## config.mk

```make
export PLATFORM = asap7
export DESIGN_NAME = mux_nx1_reg
export DESIGN_NICKNAME = d
export VERILOG_FILES = /design/src/rtl/mux_nx1_reg.sv
export SDC_FILE = /design/constraint.sdc
export NUM_CORES = 1
export LEC_CHECK = 0
export ABC_AREA = 1
export BUFFER_PORTS_ARGS = -buffer_cell BUFx2_ASAP7_75t_R
export CORE_UTILIZATION = 23
export CORNER = BC
export DETAILED_ROUTE_END_ITERATION = 6
export PLACE_DENSITY = 0.52
export SYNTH_ARGS = -nofsm -noshare
export SYNTH_HDL_FRONTEND = slang
export SYNTH_SLANG_ARGS = --single-unit
```

## constraint.sdc

```tcl
# times in ps, capacitances in fF
create_clock -name clk -period 198 [get_ports clk]
set_clock_uncertainty 20 [all_clocks]
set_input_delay 39.6 -clock clk [delete_from_list [all_inputs] [get_ports clk]]
set_output_delay 39.6 -clock clk [all_outputs]
set_load 1 [all_outputs]
```

## src/rtl/mux_nx1_reg.sv

```systemverilog
// Registered N-to-1 word multiplexer with valid/ready on every input channel and on the output.
// Define MUX_RR_EN to add the `mode` port and round-robin arbitration; otherwise select is fixed by ctrl.
module mux_nx1_reg #(
  parameter int WIDTH = 32,
  parameter int N     = 4,
  parameter int SEL_W = 2
) (
  input  logic               clk,
  input  logic               rst,
  input  logic [SEL_W-1:0]   ctrl,
`ifdef MUX_RR_EN
  input  logic               mode,
`endif
  input  logic [N*WIDTH-1:0] in_data,
  input  logic [N-1:0]       in_valid,
  output logic [N-1:0]       in_ready,
  output logic [WIDTH-1:0]   S,
  output logic               out_valid,
  input  logic               out_ready,
  output logic [SEL_W-1:0]   out_sel
);

  logic               accept;
  logic               grant_ok;
  logic               xfer;
  logic [SEL_W-1:0]   grant;
  logic [WIDTH-1:0]   grant_data;

  // The register can take a new word when empty or when it drains this same cycle.
  assign accept = !out_valid || out_ready;

`ifdef MUX_RR_EN
  logic [SEL_W-1:0] last;
  logic             rr_ok;
  logic [SEL_W-1:0] rr_grant;
  logic [SEL_W-1:0] rr_idx;

  // First valid channel found searching upward from last+1, wrapping at N-1.
  always_comb begin
    rr_ok    = 1'b0;
    rr_grant = '0;
    rr_idx   = '0;
    for (int i = 0; i < N; i++) begin
      rr_idx = SEL_W'((int'(last) + 1 + i) % N);
      if (!rr_ok && in_valid[rr_idx]) begin
        rr_ok    = 1'b1;
        rr_grant = rr_idx;
      end
    end
  end

  always_ff @(posedge clk or posedge rst) begin
    if (rst) begin
      last <= SEL_W'(N - 1);
    end else if (xfer) begin
      last <= grant;
    end
  end
`endif

  always_comb begin
    grant    = ctrl;
    grant_ok = (int'(ctrl) < N);
`ifdef MUX_RR_EN
    if (mode) begin
      grant    = rr_grant;
      grant_ok = rr_ok;
    end
`endif
  end

  always_comb begin
    in_ready   = '0;
    grant_data = '0;
    for (int k = 0; k < N; k++) begin
      if (SEL_W'(k) == grant) begin
        in_ready[k] = grant_ok && accept;
        grant_data  = in_data[k*WIDTH +: WIDTH];
      end
    end
  end

  assign xfer = |(in_valid & in_ready);

  // A transfer overwrites the held word; otherwise a drain simply empties the register.
  always_ff @(posedge clk or posedge rst) begin
    if (rst) begin
      S         <= '0;
      out_sel   <= '0;
      out_valid <= 1'b0;
    end else if (xfer) begin
      S         <= grant_data;
      out_sel   <= grant;
      out_valid <= 1'b1;
    end else if (out_ready) begin
      out_valid <= 1'b0;
    end
  end

endmodule

```

==> results of run 1 <==
==> metal layers <==
metal,track usage,part of all wire
M6,0,0
M5,0.03423,0.082
M4,0.02118,0.070
M2,0.1372,0.36
M7,0,0
M3,0.1369,0.49
==> worst paths after layout <==
kind / end / from / cells past startpoint / slack, ps
setup / recovery: in_ready[3] / out_valid / 5 / -22
hold / removal: S[23] / in_data[119] / 5 / 0.7
setup reg to reg: out_sel[0] / out_valid / 8 / -17
hold reg to reg: out_sel[0] / out_sel[0] / 3 / 30
max in group asynchronous: S[21] / rst / 4 / 121
min in group asynchronous: S[5] / rst / 4 / 9
==> worst reg2reg max path: stages (launching register included) <==
cell	delay, ps
DFFASRHQNx1_ASAP7_75t_R	51
NOR2x2_ASAP7_75t_R	16
BUFx6f_ASAP7_75t_R	17
BUFx6f_ASAP7_75t_R	14
NOR3x2_ASAP7_75t_R	11
NOR2x2_ASAP7_75t_R	22
BUFx6f_ASAP7_75t_R	31
NAND3x2_ASAP7_75t_R	13
NAND2x2_ASAP7_75t_R	8
==> placed cells by master (no fill, tap or decap) <==
master and count:
NAND2x1_ASAP7_75t_R 8, AOI22x1_ASAP7_75t_R 5, INVx3_ASAP7_75t_R 1, AND2x2_ASAP7_75t_R 29, AO21x1_ASAP7_75t_R 2, BUFx6f_ASAP7_75t_R 26, INVx2_ASAP7_75t_R 2, OR3x1_ASAP7_75t_R 1
NOR2x1_ASAP7_75t_R 38, TIEHIx1_ASAP7_75t_R 35, DFFASRHQNx1_ASAP7_75t_R 35, BUFx3_ASAP7_75t_R 30, NOR3x1_ASAP7_75t_R 2, NAND3x1_ASAP7_75t_R 4, NOR3x2_ASAP7_75t_R 3, NAND3x2_ASAP7_75t_R 30
BUFx24_ASAP7_75t_R 1, INVx1_ASAP7_75t_R 44, BUFx4_ASAP7_75t_R 5, AND3x1_ASAP7_75t_R 4, OAI21x1_ASAP7_75t_R 35, BUFx8_ASAP7_75t_R 2, INVx4_ASAP7_75t_R 2, BUFx2_ASAP7_75t_R 200
NAND2x2_ASAP7_75t_R 40, NOR2x2_ASAP7_75t_R 8, AOI21x1_ASAP7_75t_R 77, BUFx12f_ASAP7_75t_R 6
==> kinds of logic after synthesis <==
family | after synthesis | synth area share
compound gates | 119 | 0.2612
buf+inv | 77 | 0.1096
flops | 35 | 0.2482
simple gates | 167 | 0.3801
other cells | 1 | 0.0008181
==> flip-flops by register name, indices dropped and copies added (netlist names) <==
name       cells
S             32
out_valid      1
out_sel        2
==> where the power goes <==
group	internal (W)	switching [W]	total, W
clock	0.000109	0.0000982	0.000207
combinational	0.000355	0.000429	0.000784
sequential	0.000320	0.0000209	0.000341
total	0.000784	0.000548	0.00133
==> through the flow <==
stage,hold WS [ps],instances,power [W]
finish,0.6717,787,0.001332
global route,0.3846,787,0.001385
global placement,29.33,740,0.001015
detailed placement,30.10,740,0.001020
CTS,0.05546,785,0.001344
floorplan,27.65,433,0.0007951
==> cell type report <==
type,instances,area share
inverters,48,0.02660
multi-input cells,286,0.4657
clock inverters,1,0.001057
repair buffers,263,0.2780
well taps,112,0.03946
flip-flops and latches,35,0.1603
tie cells,35,0.01850
clock buffers,7,0.01039
==> what timing repair did <==
item                                    in CTS  in global routing
endpoints found under the setup margin      35                 39
hold buffers                                27                  1
pin swaps                                   82                 34
resized for setup                           51                  9
endpoints found under the hold margin       27                  1
gates cloned                                 3                  1
setup buffers                                7                  0
==> metrics, run 1 <==
total of flip-flops plus latches after synthesis=35; number of port buffers=175; CTS buffer count=5; total via count after detailed routing=4592; detailed placement HPWL=between 1 and 1.5 mm; asr flop ratio synth=1.000; count of endpoints failing hold in the final timing report=0; CORE AREA=around 230 sq um; overall die height=roughly 17 um; slowest stage delay, CP=50 ps; critical path class=reg -> out; M2 WL=586 um; Final #Nets=just over 800; critical path, cell by cell=NOR2x2 > BUFx3 > NOR2x2 > BUFx3 > BUFx6f; clock sink count=35; Total Wirelength=1.627 mm; crit end category=output port; main flop type after synthesis=DFFASRHQNx1_ASAP7_75t_R; first-pass GRT wire length=roughly 2.5 mm; number of detailed-routing iterations run before antenna repair=4; full die area=slightly below 300 sq um; Unique masters post-synth=25; dominant delay contributor by cell family on the critical path=flip-flops; data arrival time at the worst-slack endpoint=161 ps; mean routed wirelength per cell=about 2.1 um; M4 routed WL=114 um; clock root buffer master=BUFx4_ASAP7_75t_R; overall die width=17.25 um; Area Growth Syn to Fin=54.81%; clock input transition at the sequential cells of the worst setup and hold paths=approximately 18 ps; Maximum Capacitance Violations=0; Worst IR Drop VDD=0.004656 V; critical path buffer and inverter count=3; DR DRC count=0; antenna viol nets, final=0; final setup violation count=39; total global routing track utilization=0.06745; via count of the first global-routing pass=around 4900; starting DRC count in detailed routing=42; cell at the slowest stage of the critical path=DFFASRHQNx1_ASAP7_75t_R; leakage power=50.28 nW; fraction of final layout cells sized beyond drive strength 1=0.5704; top area cells in the synthesized netlist=DFFASRHQNx1_ASAP7_75t_R 25%, AOI21x1_ASAP7_75t_R 17%, NAND2x2_ASAP7_75t_R 11%; num rows=56; most instantiated library cell after synthesis=AOI21x1_ASAP7_75t_R; filler cell count=about 1100; count of mapped cells out of synthesis=between 300 and 400; Synth Warn #=1; Worst Hold Class=in -> reg; type of element launching the critical path=flop; vias per std cell=5.835; Detail Route M3 WL=792 um; level count of the clock H-tree=2; Max FO, Critical Path=4; register area=13.27 sq um; DP Area=73.35 sq um; mapped cell area=53.47 sq um; failing checks=negative setup slack; clock tree from TritonCTS=done; setup total negative slack=-581.8 ps; Fmax achieved=roughly 4500 MHz; final period demand of the worst path=220.3 ps; Commonest cells post-synth=77 x AOI21x1_ASAP7_75t_R, 45 x INVx1_ASAP7_75t_R, 39 x NAND2x2_ASAP7_75t_R; unrepaired setup endpoints after global routing=true; Diodes inserted=0; post-layout worst setup margin=-22.28 ps; Top Ports=between 150 and 200; maximum number of pins on one net before global-route repair=36; Post-Route Utilization=0.3608; worst slack at placement=-15.73 ps; share of the cycle needed by the critical path after routing=1.113; Tightest Pin Transition=approximately 96 ps; cell type with the largest total area after synthesis=DFFASRHQNx1_ASAP7_75t_R; Max Buffers Root-to-Sink=2; sequential cell area fraction in the yosys report=0.2482; area taken by multi-input logic gates=38.55 sq um; Layout Cell Area excl Fill=82.77 sq um; per-instance average area after synthesis=0.1340 sq um; normalized max-slew margin=0.7002; final weighted congestion in routability-driven placement=0.5303; max-slew violations=0; remaining global-route overflow=0; power density cells=16090 nW/um^2; Crit path required time=~140 ps; clock latency of the later-clocked register in the worst-skew pair=about 42 ps; status=complete, but fails checks; top cell type's share of synthesized area=0.2482; effective utilization at floorplan=0.2330
No activity file was read; power rests on OpenSTA's default activity.
==> run 2: changes to the inputs <==
--- a/config.mk
+++ b/config.mk
@@ -5,12 +5,11 @@
 export SDC_FILE = /design/constraint.sdc
 export NUM_CORES = 1
 export LEC_CHECK = 0
-export ABC_AREA = 1
 export BUFFER_PORTS_ARGS = -buffer_cell BUFx2_ASAP7_75t_R
 export CORE_UTILIZATION = 23
 export CORNER = BC
 export DETAILED_ROUTE_END_ITERATION = 6
-export PLACE_DENSITY = 0.52
+export PLACE_DENSITY = 0.53
 export SYNTH_ARGS = -nofsm -noshare
 export SYNTH_HDL_FRONTEND = slang
 export SYNTH_SLANG_ARGS = --single-unit
==> constraint.sdc (replaced) <==
# times in ps, capacitances in fF
create_clock -name clk -period 190 [get_ports clk]
set_clock_uncertainty 20 [all_clocks]
set_input_delay 38 -clock clk [delete_from_list [all_inputs] [get_ports clk]]
set_output_delay 38 -clock clk [all_outputs]
set_load 1 [all_outputs]
==> metrics, run 2 <==
status=complete, but fails checks; failing checks=negative setup slack; r2r endpoint=S[1]; clock tree from TritonCTS=done; Post-Place Cells=682 (-7.8%); Unique masters post-synth=19 (-24%); asr flop ratio synth=1.000 (unchanged); Top Ports=176 (unchanged); number of port buffers=175 (unchanged); WHS Endpoint=S[3]; vias per std cell=6.131 (+5.1%); largest registers=S: 32 flops, out_sel: 2 flops, out_valid: 1 flops; total of flip-flops plus latches after synthesis=35 (unchanged); type of element launching the critical path=flop; Max FO, Critical Path=3 (-1); maximum number of pins on one net before global-route repair=37 (+2.8%); worst reg2reg path startpoint=out_valid; Most flops, register=S; flip-flop count of the largest register after layout=32 (unchanged); Max Buffers Root-to-Sink=2 (unchanged); count of endpoints failing hold in the final timing report=0 (unchanged); effective utilization at floorplan=0.2369 (+0.003846); via count of the first global-routing pass=4333 (-12%); Switching Power=0.0003876 W (-29%); remaining global-route overflow=0 (unchanged); Tightest Pin Transition=81.65 ps (-14.28 ps); detailed placement HPWL=1.092 mm (-21%); hold path cells=4 (-1); cell type with the largest total area after synthesis=DFFASRHQNx1_ASAP7_75t_R; clock sink count=35 (unchanged); leakage power=31.47 nW (-37%); Area Growth Syn to Fin=39.89%; mean routed wirelength per cell=1.965 um (-4.9%); switching share of total power=0.3582 (-0.05329); DR DRC count=0 (unchanged); fraction of final layout cells sized beyond drive strength 1=0.4882 (-0.08219); Crit path required time=132 ps (-6 ps); count of mapped cells out of synthesis=384 (-3.8%); Diodes inserted=0 (unchanged); mapped cell area=45.80 sq um (-14%); first-pass GRT wire length=2.119 mm (-16%); Clock Power Share=0.145 (-0.010); final setup violation count=4 (-90%); Fmax achieved=5113 MHz; most instantiated library cell after synthesis=INVx1_ASAP7_75t_R; number of cells in the finished layout apart from fillers=694 (-12%); total via count after detailed routing=4255 (-7.3%); main flop type after synthesis=DFFASRHQNx1_ASAP7_75t_R; FF-to-FF setup slack=4 ps (+21 ps); top cell type's share of synthesized area=0.2897 (+0.04156); final period demand of the worst path=195.6 ps; number of cells traversed by the worst register-to-register path=5 (-3); full die area=259.5 sq um (-13%); top area cells in the synthesized netlist=DFFASRHQNx1_ASAP7_75t_R 29%, OAI21x1_ASAP7_75t_R 17%, AO221x1_ASAP7_75t_R 11%; setup total negative slack=-22.00 ps (+559.8 ps); Worst IR Drop VDD=0.004017 V (-14%); Total Wirelength=1.364 mm (-16%); most common cell after layout, fill and taps aside=BUFx2_ASAP7_75t_R; final weighted congestion in routability-driven placement=0.5417 (+2.1%); unrepaired setup endpoints after global routing=true; post-layout worst setup margin=-5.582 ps (+16.70 ps); starting DRC count in detailed routing=112 (+170%); share of total power in combinational logic=0.505 (-0.084); number of detailed-routing iterations run before antenna repair=5 (+1); Commonest cells post-synth=68 x INVx1_ASAP7_75t_R, 65 x OAI21x1_ASAP7_75t_R, 35 x DFFASRHQNx1_ASAP7_75t_R; num rows=51 (-8.9%); total global routing track utilization=0.06299 (-0.004464); clock input transition at the sequential cells of the worst setup and hold paths=16 ps (-2 ps); antenna viol nets, final=0 (unchanged); internal power=0.0006943 W (-11%); critical path class=reg -> out; data arrival time at the worst-slack endpoint=138 ps (-23 ps); CORE AREA=193.3 sq um (-16%); part of the total power dissipated in sequential elements=0.349 (+0.093); most used cells in the layout excluding fill and tap cells=173 x BUFx2_ASAP7_75t_R, 67 x INVx1_ASAP7_75t_R, 65 x OAI21x1_ASAP7_75t_R; Maximum Capacitance Violations=0 (unchanged); Synth Warn #=1 (unchanged); clock root buffer master=BUFx4_ASAP7_75t_R; share of the cycle needed by the critical path after routing=1.029; normalized max-slew margin=0.7448 (+0.04462); Worst Hold Class=in -> reg; power density cells=16890 nW/um^2 (+5.0%); Final #Nets=730 (-10%); clock latency of the later-clocked register in the worst-skew pair=40 ps (about the same); crit end category=output port; CTS buffer count=5 (unchanged); level count of the clock H-tree=2 (unchanged); per-instance average area after synthesis=0.1193 sq um (-11%); overall die width=16.11 um (-6.6%); max-slew violations=0 (unchanged); sequential cell area fraction in the yosys report=0.2897 (+0.04156); overall die height=16.11 um (-6.6%); startpoint of the most critical hold path=in_data[99]
run 2: layout make-up:
cell class / count / area, sq um
clock buffer: 6 / 0.5832
fill: 979 / 129.3
inverter: 70 / 3.106
multi-input combinational: 240 / 25.89
sequential: 35 / 13.27
tap: 102 / 2.974
tie: 35 / 1.531
timing repair buffer: 206 / 16.71
run 2: worst max-delay path, stage by stage (launching register included):
cell	delay (ps)
DFFASRHQNx1_ASAP7_75t_R	46
OA21x2_ASAP7_75t_R	23
AND2x2_ASAP7_75t_R	15
BUFx3_ASAP7_75t_R	12
run 2: cells by family (layout without fill, tap and decap cells):
kind of cell	after synthesis	in the layout	synth area share
AND/OR/NAND/NOR	70	70	0.1337
AO/OA/AOI/OAI	170	170	0.4317
buffers and inverters	108	282	0.1439
other	1	35	0.0009551
flip-flops	35	35	0.2897
run 2: routing by layer:
metal	routed length, um	share of wire	GRT usage
M6	0	0	0
M3	583	0.43	0.1154
M4	178	0.13	0.02640
M5	80	0.059	0.02490
M2	521	0.38	0.1432
M7	0	0	0
run 2: repair_timing:
| action | in CTS | in global routing |
|---|---|---|
| setup buffers | 3 | 0 |
| hold endpoints to repair | 1 | 0 |
| cloned | 0 | 2 |
| pin swaps | 2 | 3 |
| setup endpoints to repair | 4 | 17 |
| gates resized for setup | 7 | 5 |
| hold buffers | 2 | 0 |
run 2: worst max path at each step:
stage	from	endpoint	slack, ps	cells past startpoint
2_1_floorplan	out_valid	in_ready[0]	3	4
3_3_place_gp	ctrl[0]	S[5]	-8	6
5_1_grt	out_valid	in_ready[0]	-11	3
6_report	out_valid	in_ready[1]	-6	3
3_5_place_dp	ctrl[0]	S[5]	-10	6
4_1_cts	out_valid	in_ready[2]	-8	3
run 2: power groups by stage:
stage	sequential [W]	combinational, W	clock [W]
5_1_grt	0.000382	0.000578	0.000169
2_1_floorplan	0.000376	0.000356	0
3_5_place_dp	0.000384	0.000541	0
6_report	0.000378	0.000547	0.000157
3_3_place_gp	0.000384	0.000536	0
4_1_cts	0.000379	0.000551	0.000161
run 2: per-stage QoR:
stage / power (W) / instance area, sq um / util / hold slack (ps) / setup slack, ps
after floorplan: 0.0007318 / 47.28 / - / 13.61 / 2.659
after global placement: 0.0009198 / 62.75 / 0.3246 / 27.75 / -8.472
after detailed placement: 0.0009252 / 62.75 / 0.3246 / 28.20 / -10.40
after CTS: 0.001090 / 63.89 / 0.3305 / 1.524 / -8.442
after global routing: 0.001129 / 64.06 / 0.3314 / 0.8447 / -10.74
final: 0.001082 / 64.06 / 0.3314 / 2.245 / -5.582
